### config.mk
export PLATFORM = ihp-sg13g2
export DESIGN_NAME = cm0_pmu_cdc_send_bus
export DESIGN_NICKNAME = d
export VERILOG_FILES = /design/src/rtl/cm0_pmu_cdc_send_bus.sv
export SDC_FILE = /design/constraint.sdc
export NUM_CORES = 1
export LEC_CHECK = 0
export ABC_AREA = 0
export BUFFER_PORTS_ARGS = -buffer_cell sg13g2_buf_4
export CORE_AREA = 35 35 98 101
export DETAILED_ROUTE_END_ITERATION = 6
export DIE_AREA = 0 0 133 136
export GPL_TIMING_DRIVEN = 1
export SETUP_SLACK_MARGIN = 0.3
export SLEW_MARGIN = 20
export SYNTH_ARGS = -nofsm -noshare
export SYNTH_HDL_FRONTEND = slang
export SYNTH_SLANG_ARGS = --single-unit
export TNS_END_PERCENT = 20
### constraint.sdc
create_clock -name REGCLK -period 1.1 [get_ports REGCLK]
set_input_delay 0.11 -clock REGCLK [delete_from_list [all_inputs] [get_ports REGCLK]]
set_output_delay 0.11 -clock REGCLK [all_outputs]
set_load 0.02 [all_outputs]
### src/rtl/cm0_pmu_cdc_send_bus.sv
// Source-side CDC launch register for a WIDTH-bit word, handshaking with an
// unrelated receive domain in four-phase (MODE 0) or two-phase toggle (MODE 1) signalling.
module cm0_pmu_cdc_send_bus #(
    parameter int unsigned      WIDTH       = 8,
    parameter logic [WIDTH-1:0] RESET_VAL   = {WIDTH{1'b0}},
    parameter int unsigned      SYNC_STAGES = 2,
    parameter int unsigned      MODE        = 0
) (
    input  logic             REGCLK,
    input  logic             REGRESETn,
    input  logic             SENDVALID,
    input  logic [WIDTH-1:0] SENDDATA,
    output logic             SENDREADY,
    output logic [WIDTH-1:0] REGDO,
    output logic             REQ,
    input  logic             ACKASYNC,
    output logic             DONE,
    output logic             PROTERR
);

    localparam bit TOGGLE = (MODE != 0);

    typedef enum logic [1:0] {
        IDLE    = 2'd0,
        WAIT_HI = 2'd1,
        WAIT_LO = 2'd2,
        WAIT_TG = 2'd3
    } state_t;

    state_t                   state_q, state_d;
    logic                     req_q, req_d;
    logic                     done_q, done_d;
    logic                     proterr_q, proterr_d;
    logic [WIDTH-1:0]         regdo_q;
    logic [SYNC_STAGES-1:0]   ack_sync;
    logic                     ack_s;
    logic                     idle_lvl;
    logic                     ack_ok;
    logic                     ready;
    logic                     accept;

    // Acknowledge synchroniser; only its last stage is ever looked at.
    always_ff @(posedge REGCLK) begin
        if (!REGRESETn) begin
            ack_sync <= '0;
        end else begin
            ack_sync <= {ack_sync[SYNC_STAGES-2:0], ACKASYNC};
        end
    end

    assign ack_s = ack_sync[SYNC_STAGES-1];

    // In toggle mode the quiescent acknowledge level tracks REQ; in
    // return-to-zero mode both lines rest low between transfers.
    assign idle_lvl = TOGGLE ? req_q : 1'b0;
    assign ack_ok   = (ack_s == idle_lvl);

    always_comb begin
        state_d   = state_q;
        req_d     = req_q;
        done_d    = 1'b0;
        proterr_d = proterr_q;
        ready     = 1'b0;
        accept    = 1'b0;
        case (state_q)
            IDLE: begin
                // Hold off for the DONE cycle so completion and acceptance never coincide.
                ready  = ack_ok & ~done_q;
                accept = ready & SENDVALID;
                if (!ack_ok) begin
                    proterr_d = 1'b1;
                end
                if (accept) begin
                    if (TOGGLE) begin
                        req_d   = ~req_q;
                        state_d = WAIT_TG;
                    end else begin
                        req_d   = 1'b1;
                        state_d = WAIT_HI;
                    end
                end
            end
            WAIT_HI: begin
                if (ack_s) begin
                    req_d   = 1'b0;
                    state_d = WAIT_LO;
                end
            end
            WAIT_LO: begin
                if (!ack_s) begin
                    done_d  = 1'b1;
                    state_d = IDLE;
                end
            end
            WAIT_TG: begin
                if (ack_s == req_q) begin
                    done_d  = 1'b1;
                    state_d = IDLE;
                end
            end
            default: begin
                state_d = IDLE;
            end
        endcase
    end

    always_ff @(posedge REGCLK) begin
        if (!REGRESETn) begin
            state_q   <= IDLE;
            req_q     <= 1'b0;
            done_q    <= 1'b0;
            proterr_q <= 1'b0;
        end else begin
            state_q   <= state_d;
            req_q     <= req_d;
            done_q    <= done_d;
            proterr_q <= proterr_d;
        end
    end

    // Launch register: loads only on acceptance so the receiver never sees it move mid-handshake.
    always_ff @(posedge REGCLK) begin
        if (!REGRESETn) begin
            regdo_q <= RESET_VAL;
        end else if (accept) begin
            regdo_q <= SENDDATA;
        end
    end

    assign SENDREADY = ready;
    assign REGDO     = regdo_q;
    assign REQ       = req_q;
    assign DONE      = done_q;
    assign PROTERR   = proterr_q;

`ifdef ARM_ASSERT_ON
    a_send_known: assert property (@(posedge REGCLK) disable iff (!REGRESETn)
        SENDREADY |-> !$isunknown({SENDVALID, SENDDATA}));
    a_done_not_accept: assert property (@(posedge REGCLK) disable iff (!REGRESETn)
        !(DONE && accept));
`endif

endmodule

======== Word level (Yosys, flattened, before mapping) ========
Index checks and enable logic that the tools add are counted.
cells by class
  eq/ne operators ......................... 8
  multiplexer cells ....................... 13
  bitwise operators ....................... 4
  reduce and logical (&&, ||, !) cells .... 5
operators by type and width
  kind                  count
  $mux W2               4
  $ne A2 B2 Y1 const B  4
  $pmux W2 S4           1
  $mux W1               6
  $eq A2 B2 Y1 const B  2
  $pmux W1 S2           2
  $reduce_and A4 Y1     1
  $reduce_and A3 Y1     1
  $and A1 B1 Y1         2
  $eq A2 B1 Y1 const B  1
  $logic_not A2 Y1      1
  $not A1 Y1            2
  $reduce_and A2 Y1     1
  $reduce_bool A2 Y1    1
  $eq A1 B1 Y1          1
storage, ports and cells
  bits in registers ....................... 15
  input port bits ......................... 12
  output and inout port bits .............. 12
  word-level logic and storage cells ...... 36

======== Longest topological paths before layout ========
Gate-level depths: netlist of the first run.
  depth after elaboration ................. 5
  mapped depth ............................ 4
  mapped depth without buffers ............ 3

======== Worst setup path before layout of the first run ========
No wires, ideal clock.
  path type ............................... register -> register
  start ................................... register state_q[1]
  end ..................................... register regdo_q[0] (netlist: REGDO[0])
  library setup time ...................... 127 ps
  arrival time ............................ 678 ps
  data required time ...................... 973 ps
  slack ................................... 295 ps
  cell stages (with the launch flop) ...... 5
  buffers on the path ..................... 1
  clock period less this slack ............ 805 ps
  path through ............................ dfrbpq_1 nor4_2 buf_8 nand4_1 o21ai_1
on the way
  cells in the longest elaborated chain, start to end .. 2
ends and longest elaborated chain
  item                      line  RTL
  start: declaration        30    state_t state_q, state_d;
  start signal: assignment  114   state_q <= state_d;
  $logic_not A2 Y1          65    case (state_q)
  $mux W1                   65
  end signal: assignment    124   regdo_q <= RESET_VAL;
  end signal: assignment    126   regdo_q <= SENDDATA;
  end: declaration          34    logic [WIDTH-1:0] regdo_q;
Every way passes these cells.
A chain may end at the register's enable or synchronous reset.

======== Worst setup path in the final report of the first run ========
  start ................................... register done_q (netlist: DONE)
  end ..................................... register regdo_q[0] (netlist: REGDO[0])
on the way
  cells in the longest elaborated chain, start to end .. 4
ends and longest elaborated chain
  item                      line  RTL
  start: declaration        32    logic done_q, done_d;
  start signal: assignment  116   done_q <= done_d;
  $not A1 Y1                68    ready = ack_ok & ~done_q;
  $and A1 B1 Y1             68
  $and A1 B1 Y1             69    accept = ready & SENDVALID;
  $mux W1                   65
Every way passes these cells.

==> flow_summary.json, run 1 <==
{
  "status": "completed",
  "initial_core_util_pct": 34.49,
  "clk_pin_slew_ps": 60,
  "syn_avg_cell_area_sq_um": 18.74,
  "die_w_um": 133,
  "hold_end": "ack_sync[0]$_SDFF_PN0_",
  "ff2ff_path_depth": 5,
  "clkLatencyLatePin_ps": 180,
  "die_area_sq_um": 18090,
  "ys_seq_elements": 15,
  "cap_violations": 0,
  "dr.first_iter.drc_count": 14,
  "drive_gt1_share_pct": 29.75,
  "cp.required_ps": 1160,
  "endpoint_kind": "register",
  "first_global_vias": 677,
  "antenna_cells": 0,
  "final_max_slew_viol_count": 0,
  "min_from": "ACKASYNC",
  "leakagePower_uw": 0.1348,
  "max_freq_mhz": 1080,
  "ir_drop_mv": 3.196,
  "area_delta_synth_final_pct": 38.17,
  "worst_pin_slew_ps": 162.3,
  "postRouteAntennaNets": 0,
  "ys_types": 19,
  "drtPass1Iterations": 4,
  "setup_violations": 0,
  "reg2reg_to": "REGDO[0]$_SDFFE_PN0P_",
  "fin_tns_setup_ps": 0,
  "crit_path_max_fanout": 4,
  "hold_slack_ps": 77.71,
  "r2r_slack_ps": 170,
  "cts.htree.levels": 2,
  "remaining_drc_errors": 0,
  "synth_seq_area_share_pct": 56.02,
  "io_pins": 24,
  "startpoint_type": "register",
  "core_area_sq_um": 3803,
  "drv_fanout": 0,
  "nWellTaps": 0,
  "synth-warning-count": 1,
  "grt_usage_pct": 2.352,
  "gp_congestion": 0.5255,
  "numCtsBuffers": 5,
  "clockRootBuffer": "buf_2",
  "holdPathStages": 2,
  "min_path_type": "input port to register",
  "die_y_um": 136,
  "path_common_cell": "buf_2",
  "grt_overflow": 0,
  "fin_skew_ps": 9.764,
  "crit_arrival_ps": 990,
  "rsz0062_at_grt": "true",
  "vias": 631,
  "cp_slowest_cell": "dfrbpq_2",
  "antenna_found_initial": 0,
  "cts_tree": "built",
  "rows": 16,
  "syn_inst": 70,
  "dp_hpwl_um": 2420,
  "netlist_area_sq_um": 1312,
  "grt_max_degree": 9,
  "finalHoldViolations": 0,
  "slew_headroom_pct": 93.53,
  "cts_hold_buf": 0,
  "grt_pass1_wl_um": 4514,
  "nNetsFinal": 132,
  "power.density_nw_per_um2": 656.1,
  "fin_crit_sh_pct": 84.19,
  "clk_path_buf_depth": 2,
  "crit_type": "register to register",
  "crit_chain": "nor4_2 > buf_2 > buf_2 > nand4_1 > o21ai_1",
  "slowest_delay_ps": 200,
  "viasPerCell": 5.215,
  "wirelength_um": 2987,
  "finalCriticalPeriod_ps": 926.0,
  "wl_per_cell_um": 24.69,
  "clock-sinks": 15,
  "buffer_ports.inserted": 23,
  "r2r_start": "DONE$_SDFF_PN0_"
}
## report_power, final
| part | internal [uW] | switching (uW) |
|---|---|---|
| clock network | 113 | 130 |
| registers | 774 | 14.0 |
| logic | 80.4 | 77.5 |
## worst max-delay path, delay by kind of cell, from the launching register on
kind / cells / cell delay, ps
AND/OR/NAND/NOR: 2 / 300
buffers and inverters: 2 / 250
flip-flops: 1 / 200
AO/OA/AOI/OAI: 1 / 50
## layout make-up
class	instances	area (sq um)
Multi-Input combinational cell	48	464.5
Sequential cell	15	740.3
Clock buffer	7	59.88
Tie cell	15	108.9
Clock inverter	1	5.443
Inverter	1	5.443
Timing Repair Buffer	34	428.2
Fill cell	227	1990
## how the worst max path moves through the flow
stage / start / to / slack (ps) / depth (start not counted)
after detailed placement: state_q[1]$_SDFFE_PN0P_ / REGDO[6]$_SDFFE_PN0P_ / 140 / 4
after floorplan: ack_sync[1]$_SDFF_PN0_ / REGDO[0]$_SDFFE_PN0P_ / 310 / 4
final: DONE$_SDFF_PN0_ / REGDO[0]$_SDFFE_PN0P_ / 170 / 5
after global routing: DONE$_SDFF_PN0_ / REGDO[7]$_SDFFE_PN0P_ / 130 / 5
after global placement: state_q[0]$_SDFFE_PN0P_ / REGDO[6]$_SDFFE_PN0P_ / 160 / 4
after CTS: DONE$_SDFF_PN0_ / REGDO[7]$_SDFFE_PN0P_ / 180 / 5
## cells in the final DEF, fill, tap and decap left out
cell type	Yosys	routed
buf_4	0	22
tiehi	1	15
dfrbpq_1	15	12
nand2_1	11	11
buf_1	1	10
o21ai_1	9	9
nand4_1	8	8
buf_2	0	8
a21oi_1	4	4
dfrbpq_2	0	3
and2_1	4	3
nor2_1	2	2
nor2b_1	2	2
nand2b_1	2	2
inv_1	1	2
and2_2	0	1
a22oi_1	1	1
a21o_1	1	1
mux2_1	1	1
xor2_1	1	1
and3_1	1	1
nor4_2	1	1
buf_8	4	1
## flip-flops by register name (all words and copies together) (netlist names)
signal / cells
state_q: 2
ack_sync: 2
REGDO: 8
REQ: 1
PROTERR: 1
DONE: 1
## metal layers
layer   global-route usage, %  wire [um]  vias up
Metal3                  4.456       1541       11
Metal4                      0         32        0
Metal1                      -          -      342
Metal2                  4.995       1413      278
Metal5                      0          0        -
## what timing repair did
| item | 4_1_cts | 5_1_grt |
|---|---|---|
| resized for setup | 4 | 0 |
| pin swaps | 4 | 4 |
| endpoints found under the setup margin | 10 | 12 |
| setup buffers | 6 | 0 |
## through the flow
| step | std cells | worst slack (ps) | area [sq um] | total power (uW) | utilization, % |
|---|---|---|---|---|---|
| after floorplan | 84 | 309.2 | 1417 | 885.7 | - |
| after global placement | 107 | 156.4 | 1686 | 938.5 | 44.32 |
| after detailed placement | 107 | 139.0 | 1686 | 941.4 | 44.32 |
| after CTS | 121 | 179.9 | 1813 | 1199 | 47.66 |
| after global routing | 121 | 127.7 | 1813 | 1235 | 47.66 |
| final | 121 | 174.0 | 1813 | 1189 | 47.66 |
## synth_stat cells, drive strengths merged
library cell	instances	area share [%]
dfrbpq	15	56
a21o	1	0.97
a22oi	1	0.83
mux2	1	1.4
xor2	1	1.1
and3	1	0.97
nand4	8	6.6
nor2b	2	1.4
buf	5	7.7
nor2	2	1.1
tiehi	1	0.55
o21ai	9	6.2
nand2	11	6.1
inv	1	0.41
and2	4	2.8
nand2b	2	1.4
nor4	1	1.7
a21oi	4	2.8
## cells by family after synthesis
family / share of synthesized area [%]
other: 0.5533
AOI/OAI and AO/OA: 10.79
DFF: 56.02
and+or+nand+nor: 21.99
xor gates and xnor gates: 1.107
buffers and inverters: 8.161
muxes: 1.383
(Power assumes the default switching activity.)
==> run 2: changes to the inputs <==
==> constraint.sdc (replaced) <==
create_clock -name REGCLK -period 0.8 [get_ports REGCLK]
set_input_delay 0.08 -clock REGCLK [delete_from_list [all_inputs] [get_ports REGCLK]]
set_output_delay 0.08 -clock REGCLK [all_outputs]
set_load 0.02 [all_outputs]
==> run 2 against run 1 <==
The run now ends with negative setup slack unresolved. Worst setup slack worse by 230 ps. Worst hold slack worse by 34 ps. Maximum frequency up 7.7%. Count of clock-buffer cells in the layout down 1. Clock power up 27%. Clock skew down 3.8 ps. Critical path depth unchanged. Sequential share of layout area down 2.5 points. Via count down 1.7%. Register-to-register slack worse by 230 ps. Sequential power up 40%. Critical path type unchanged.
==> flow_summary.json, run 2 (synthesis results as in run 1) <==
{
  "die_y_um": 136,
  "fin_crit_sh_pct": 107.4,
  "grt_use_metal4_pct": 0,
  "cp_slowest_cell": "dfrbpq_2",
  "swShare_pct": 18.07,
  "grt.busiest_layer": "Metal2",
  "cp.required_ps": 850,
  "nFillCells": 220,
  "pwr-share-seq_pct": 65.8,
  "postRouteAntennaNets": 0,
  "nWellTaps": 0,
  "numCtsBuffers": 5,
  "rsz0062_at_grt": "true",
  "viasPerCell": 5.082,
  "endpoint_kind": "register",
  "hold_slack_ps": 44.14,
  "area_delta_synth_final_pct": 51.04,
  "cts_tree": "built",
  "final_cell_mix": "tiehi, dfrbpq_2, buf_8, buf_4, buf_2",
  "largest_register_ffs": 8,
  "clock-sinks": 15,
  "crit_type": "register to register",
  "dp_hpwl_um": 2460,
  "leakagePower_uw": 0.1298,
  "grt_usage_pct": 2.485,
  "startpoint_type": "register",
  "buffer_ports.inserted": 23,
  "rows": 16,
  "fin_util_pct": 52.10,
  "remaining_drc_errors": 0,
  "finalCriticalPeriod_ps": 859.6,
  "worst_pin_slew_ps": 147.8,
  "gp_congestion": 0.5111,
  "min_path_type": "input port to register",
  "pre_cts_ws_ps": -53.74,
  "dr.first_iter.drc_count": 16,
  "fin_skew_ps": 5.964,
  "drtPass1Iterations": 3,
  "power.density_nw_per_um2": 844.1,
  "cts_hold_buf": 0,
  "io_pins": 24,
  "wl_per_cell_um": 25.35,
  "clockRootBuffer": "buf_2",
  "crit_path_max_fanout": 4,
  "antenna_cells": 0,
  "drv_fanout": 0,
  "clk_pin_slew_ps": 50,
  "die_w_um": 133,
  "slowest_delay_ps": 190,
  "combinationalPowerShare_pct": 15.7,
  "nNetsFinal": 134,
  "initial_core_util_pct": 34.49,
  "grt_pass1_wl_um": 4608,
  "grt_max_degree": 9,
  "violations": "negative setup slack",
  "place_inst": 111,
  "cap_violations": 0,
  "fin_ws_ps": -59.58,
  "cp_top_family": "simple AND/OR/NAND/NOR gates",
  "pwr-share-clk_pct": 18.5,
  "use_metal3_pct": 4.534,
  "grt_overflow": 0,
  "max_freq_mhz": 1163,
  "clk_path_buf_depth": 2,
  "vias": 620,
  "ir_drop_mv": 6.197,
  "fin_cells": 122,
  "final_common_cell": "tiehi",
  "cp.buffers_inverters": 2,
  "wirelength_um": 3093,
  "slew_headroom_pct": 94.10,
  "finalHoldViolations": 0,
  "clkLatencyLatePin_ps": 180,
  "grt_use_metal2_pct": 5.502,
  "core_area_sq_um": 3803,
  "p_int_uw": 1370,
  "drive_gt1_share_pct": 45.08,
  "crit_arrival_ps": 910,
  "crit_chain": "nor4_2 > buf_1 > buf_2 > nand4_1 > o21ai_1",
  "cts.htree.levels": 2,
  "antenna_found_initial": 0,
  "final_max_slew_viol_count": 0,
  "status": "finished, violations left",
  "setup_violations": 11,
  "switching_power_uw": 302.2,
  "first_global_vias": 669,
  "die_area_sq_um": 18090
}
==> run 2: cell types whose count changed in the layout (fill, tap and decap cells not counted), moves of 3 or more <==
cell	delta
buf_1	-4
buf_2	+3
buf_4	-10
buf_8	+12
dfrbpq_1	-11
dfrbpq_2	+11
==> run 2: path summary, 6_finish.rpt <==
kind,start,to,slack [ps],cells after the start
max,ack_sync[1]$_SDFF_PN0_,REGDO[3]$_SDFFE_PN0P_,-60,5
min,ACKASYNC,ack_sync[0]$_SDFF_PN0_,40,2
max reg2reg,ack_sync[1]$_SDFF_PN0_,REGDO[3]$_SDFFE_PN0P_,-60,5
min reg2reg,ack_sync[0]$_SDFF_PN0_,ack_sync[1]$_SDFF_PN0_,280,1
==> run 2: metal layers <==
metal   wire [um]  vias to the layer above  share of wire [%]
Metal4         32                        0                1.0
Metal5          0                        -                  0
Metal2       1485                      270                 48
Metal1          -                      342                  -
Metal3       1575                        8                 51
==> run 2: per-stage QoR <==
step	setup TNS [ps]	cell area (sq um)	power [uW]
2_1_floorplan	0	1419	1218
3_3_place_gp	-4.432	1720	1297
3_5_place_dp	-241.7	1720	1301
4_1_cts	-521.7	1907	1667
5_1_grt	-1364	1981	1751
6_report	-410.0	1981	1672
==> run 2: layout make-up <==
class / instances / area [sq um] / share of cell area [%]
timing repair buffer: 36 / 571.5 / 28.85
tie: 15 / 108.9 / 5.495
sequential: 15 / 760.2 / 38.37
clock inverter: 1 / 5.443 / 0.2747
inverter: 1 / 5.443 / 0.2747
multi-input combinational: 48 / 477.2 / 24.08
clock buffer: 6 / 52.62 / 2.656
==> run 2: power by group through the flow <==
stage	Sequential, uW	Combinational, uW	Clock, uW
finish	1100	263	309
floorplan	1120	102	0
CTS	1100	238	331
global placement	1100	200	0
detailed placement	1100	202	0
global route	1100	286	363
==> run 2: repair_timing <==
item,in CTS,in global routing
gates resized for setup,23,12
cloned,0,0
endpoints found under the setup margin,25,25
pin swaps,1,0
setup buffers,2,2
==> run 2: worst reg2reg max path: stages, from the launching register on <==
cell      delay [ps]
dfrbpq_2         190
nor4_2           160
buf_1            110
buf_2             90
nand4_1          100
o21ai_1           70
